<file path="config.mk">
export PLATFORM = asap7
export DESIGN_NAME = layer_argmax
export DESIGN_NICKNAME = d
export VERILOG_FILES = /design/src/rtl/layer_argmax.sv
export SDC_FILE = /design/constraint.sdc
export NUM_CORES = 2
export LEC_CHECK = 0
export BUFFER_PORTS_ARGS = -buffer_cell BUFx2_ASAP7_75t_R
export CORE_ASPECT_RATIO = 0.7
export CORE_MARGIN = 2
export CORE_UTILIZATION = 58
export CORNER = TC
export CTS_CLUSTER_SIZE = 16
export DETAILED_ROUTE_END_ITERATION = 8
export PLACE_DENSITY = 0.82
export SLEW_MARGIN = 20
export SYNTH_ARGS = -nofsm -noshare
export SYNTH_HDL_FRONTEND = slang
export SYNTH_SLANG_ARGS = --single-unit
</file>
<file path="constraint.sdc">
# times in ps, capacitances in fF
create_clock -name clk -period 680 [get_ports clk]
set_input_delay 34 -clock clk [delete_from_list [all_inputs] [get_ports clk]]
set_output_delay 34 -clock clk [all_outputs]
set_load 1 [all_outputs]
</file>
<file path="src/rtl/layer_argmax.sv">
// Sequential argmax over one fully-connected layer's ReLU outputs (IEEE-754 single per node).
// Optional build macro LAYER_ARGMAX_NAN_FILTER_EN zeroes Inf/NaN elements before compare and storage.
module layer_argmax #(
  parameter int unsigned N_IN = 21,
  parameter int unsigned IDXW = (N_IN > 1) ? $clog2(N_IN) : 1
) (
  input  logic                 clk,
  input  logic                 rst_n,
  input  logic                 in_valid,
  output logic                 in_ready,
  input  logic [32*N_IN-1:0]   in_vec,
  output logic                 out_valid,
  input  logic                 out_ready,
  output logic [IDXW-1:0]      class_idx,
  output logic [31:0]          class_val
);

  localparam int unsigned W = 32;
  localparam logic [IDXW-1:0] LAST = IDXW'(N_IN - 1);
  localparam bit SINGLE = (N_IN == 1);

  typedef enum logic [1:0] {IDLE, SCAN, DONE} state_t;

  state_t            state;
  logic [W-1:0]      buf_q [N_IN];
  logic [W-1:0]      best_val;
  logic [IDXW-1:0]   best_idx;
  logic [IDXW-1:0]   ptr;

  logic [W-1:0]      cur;
  logic              cur_gt;

  // Negative values (including -0) and, optionally, Inf/NaN collapse to +0.
  function automatic logic [W-1:0] sanitize(input logic [W-1:0] x);
    logic [W-1:0] y;
    y = x;
    if (x[W-1]) y = '0;
`ifdef LAYER_ARGMAX_NAN_FILTER_EN
    if (x[30:23] == 8'hFF) y = '0;
`endif
    return y;
  endfunction

  // Buffer already holds sanitized non-negative values, so magnitude bits order them.
  assign cur    = buf_q[ptr];
  assign cur_gt = cur[30:0] > best_val[30:0];

  always_ff @(posedge clk or negedge rst_n) begin
    if (!rst_n) begin
      state     <= IDLE;
      in_ready  <= 1'b1;
      out_valid <= 1'b0;
      class_idx <= '0;
      class_val <= '0;
      best_val  <= '0;
      best_idx  <= '0;
      ptr       <= '0;
      for (int unsigned k = 0; k < N_IN; k++) buf_q[k] <= '0;
    end else begin
      case (state)
        IDLE: begin
          if (in_valid) begin
            for (int unsigned k = 0; k < N_IN; k++) buf_q[k] <= sanitize(in_vec[W*k +: W]);
            best_val <= sanitize(in_vec[W-1:0]);
            best_idx <= '0;
            ptr      <= IDXW'(1);
            in_ready <= 1'b0;
            if (SINGLE) begin
              state     <= DONE;
              out_valid <= 1'b1;
              class_idx <= '0;
              class_val <= sanitize(in_vec[W-1:0]);
            end else begin
              state <= SCAN;
            end
          end
        end
        SCAN: begin
          if (cur_gt) begin
            best_val <= cur;
            best_idx <= ptr;
          end
          ptr <= ptr + IDXW'(1);
          // Publish including the final element's compare so the result lands with out_valid.
          if (ptr == LAST) begin
            state     <= DONE;
            out_valid <= 1'b1;
            class_idx <= cur_gt ? ptr : best_idx;
            class_val <= cur_gt ? cur : best_val;
          end
        end
        DONE: begin
          if (out_ready) begin
            state     <= IDLE;
            out_valid <= 1'b0;
            in_ready  <= 1'b1;
            ptr       <= '0;
          end
        end
        default: begin
          state     <= IDLE;
          in_ready  <= 1'b1;
          out_valid <= 1'b0;
        end
      endcase
    end
  end

endmodule
</file>
==> results.toml <==
[outcome]
status = "finished, violations left"
violations = "max-slew violations, negative setup slack"

[synth]
netlist_area_um2 = 600
ys_top_cells_by_area = "DFFASRHQNx1 (46%), OAI21x1 (9.0%), AO21x1 (7.9%), OR3x1 (6.6%), INVx1 (5.3%)"
ys_seq_area_share_pct = 46.4
ys_ff_latch = 734
synth_top_area_cell = "DFFASRHQNx1"
synth.avg_cell_area_um2 = 0.136
postSynthCellCount = 4399
yosys.area.top_type_share_pct = 46.4
synthDistinctLibCells = 44
ys_warn_count = 1
synth-async-reset-ratio_pct = 100
synthFlopType = "DFFASRHQNx1"

[grt]
grt_max_degree = 176
grt_pass1_vias = 49400
globalRouteTotalUtil_pct = 18.9
grt_pass1_wl_mm = 30.6
gr-total-overflow = 0

[finish]
final_cells = 8239
design_area_um2 = 869
nNetsFinal = 8666
drive_gt1_share_pct = 47.6
diodes = 0
syn2layout_area_growth_pct = 44.7

[clock_tree]
cts.sinks = 734
cts-htree-levels = 2
cts_tree = "done"
cts_buffer_depth = 3
clk_latency_ps = 111
clockRootBuffer = "BUFx8"
clk_pin_slew_worst_paths_ps = 15
cts_made_buffers = 51

[critical_path]
path_cells = "BUFx24 > AND5x1 > AO222x2 > AO32x1 > AOI21x1 > AND5x1 > AND3x1 > AND4x2 > AND3x1 > OA31x2 > BUFx10 > NAND2x2 > OAI22x1"
cpLargestDelayFamily = "simple AND/OR/NAND/NOR gates"
critPathMaxStageDelay_ps = 97
crit_path_top_delay_cell = "AND5x1"
worstPathMaxFanout = 175
worst_ep_required_time_ps = 752
startpoint_type = "flop"
critPathCaptureType = "flop"
critPathArrivalTime_ps = 825
path_class = "reg -> reg"
crit_buf_inv = 2

[place]
placedCellCount = 5813
numPortBuffers = 714
place_ws_ps = 30.3
dpl-instance-area_um2 = 675
place_congestion = 0.640
hpwl_mm = 14.8

[timing]
setup_slack_ps = -72.8
setup_violations = 72
relSlewSlack_pct = -10.1
drv_slew = 91
clock_skew_ps = 15.0
worst_pin_slew_ps = 352
max_freq_ghz = 1.33
fin_crit_sh_pct = 111
min_period_ps = 753
hold_viol = 0

[floorplan]
rows = 99
die_w_um = 42.4
initial_core_util_pct = 58.5
fp.dieH_um = 30.9
die-area_um2 = 1310
ios = 715
coreArea_um2 = 1030

[route]
vias = 68500
firstDrtPassIters = 7
drt_iter0_drc = 3038
viasPerCell = 8.32
wirelength_mm = 28.2
antenna_left = 0
wire_per_inst_um = 3.43
drc_errors = 0

[power]
total_power_mw = 7.59
ir_worst_vdd_mv = 8.24
p_leak_nw = 672
power.density_nw_per_um2 = 8740

[worst_hold_path]
hold_class = "in -> reg"

[run]
cap_violations = 0
[worst reg2reg max path, delay by kind of cell (launching register included)]
kind                   cells  stage delay [ps]
buffers and inverters      2               73
AOI/OAI and AO/OA          5              178
and+or+nand+nor            6              392
DFF                        1               74
[layout by cell type (no fill, tap or decap), types with 13 or more instances in the layout]
| cell | n |
|---|---|
| BUFx2 | 3061 |
| AO21x1 | 544 |
| AO222x2 | 32 |
| OR4x1 | 17 |
| AO31x2 | 35 |
| TIEHIx1 | 734 |
| AND3x1 | 215 |
| AO221x1 | 18 |
| OR2x2 | 52 |
| BUFx16f | 47 |
| OAI21x1 | 461 |
| NOR2x1 | 31 |
| OR3x1 | 455 |
| AOI22x1 | 38 |
| AO32x1 | 17 |
| XNOR2x2 | 13 |
| OA21x2 | 22 |
| AOI221x1 | 16 |
| BUFx6f | 36 |
| DFFASRHQNx1 | 734 |
| OA22x2 | 45 |
| AO22x1 | 36 |
| BUFx3 | 43 |
| AND2x2 | 323 |
| INVx1 | 727 |
| OA211x2 | 34 |
| NAND2x1 | 99 |
[metrics by stage]
step	TNS (ps)	utilization (%)	hold WS (ps)
detailed placement	0	65.7	48.8
finish	-3955	84.6	0.879
CTS	0	75.7	-44.7
global route	-804	84.6	-1.66
global placement	0	65.7	49.6
floorplan	0	-	7.33
[path summary, 6_finish.rpt]
check | end | cells past startpoint | slack, ps | start
min | buf_q[596]$_DFFE_PN0P_ | 6 | 0.9 | in_vec[84]
max reg2reg | best_idx[0]$_DFFE_PN0P_ | 13 | -73 | ptr[0]$_DFFE_PN0P_
min reg2reg | buf_q[217]$_DFFE_PN0P_ | 1 | 55 | buf_q[217]$_DFFE_PN0P_
min in group asynchronous | class_idx[0]$_DFFE_PN0P_ | 6 | 13 | rst_n
max | best_idx[0]$_DFFE_PN0P_ | 13 | -73 | ptr[0]$_DFFE_PN0P_
max in group asynchronous | buf_q[488]$_DFFE_PN0P_ | 7 | 498 | rst_n
[registers in the layout (all words and copies together), names as in the netlist]
name / cells
buf_q: 651
best_val: 32
class_val: 32
best_idx: 5
class_idx: 5
ptr: 5
state: 2
in_ready: 1
out_valid: 1
[report_power, final]
part / leakage [nW] / total [mW] / switching (mW) / internal [mW]
combinational: 529 / 4.26 / 2.29 / 1.96
sequential: 117 / 2.34 / 0.483 / 1.85
clock: 25.5 / 0.996 / 0.498 / 0.498
total: 672 / 7.59 / 3.28 / 4.31
[cells by family (layout without fill, tap and decap cells)]
family | count (synthesis) | count (layout) | share of synthesized area (%)
adders and majority gates | 4 | 4 | 0.0874
other | 1 | 734 | 0.00729
xor gates and xnor gates | 15 | 15 | 0.401
DFF | 734 | 734 | 46.4
buffers and inverters | 1089 | 3948 | 9.86
and+or+nand+nor | 1222 | 1222 | 18.0
AOI/OAI and AO/OA | 1334 | 1334 | 25.3
[synth_stat cells (31+ instances only)]
library cell	number
AO31x2	35
AND3x1	216
OA211x2	34
INVx1	727
AO21x1	544
DFFASRHQNx1	734
NOR2x1	31
AO22x1	36
OR2x2	52
OAI21x1	461
OA22x2	45
AOI22x1	38
AND2x2	325
BUFx3	35
BUFx2	316
OR3x1	455
NAND2x1	100
AO222x2	32
[layer usage]
metal  routed length, um  GRT usage [%]  part of all wire (%)
M2                  5700           39.9                    20
M4                  6010           9.27                    21
M3                 13000           36.2                    46
M5                  3330           8.59                    12
M6                    91          0.257                  0.32
M7                    77              0                  0.27
[final cells by class]
class,instances,area [um2]
inverter,729,32.0
fill,3122,158
tie,734,32.1
tap,248,7.23
clock inverter,2,0.758
sequential,734,278
clock buffer,52,15.8
timing repair buffer,3165,239
multi-input combinational,2575,263
[repair_timing]
action / CTS / global route
hold buffers: 1174 / 1175
setup buffers: 0 / 8
hold endpoints to repair: 785 / 409
setup endpoints to repair: 0 / 72
No activity file was read; power rests on OpenSTA's default activity.
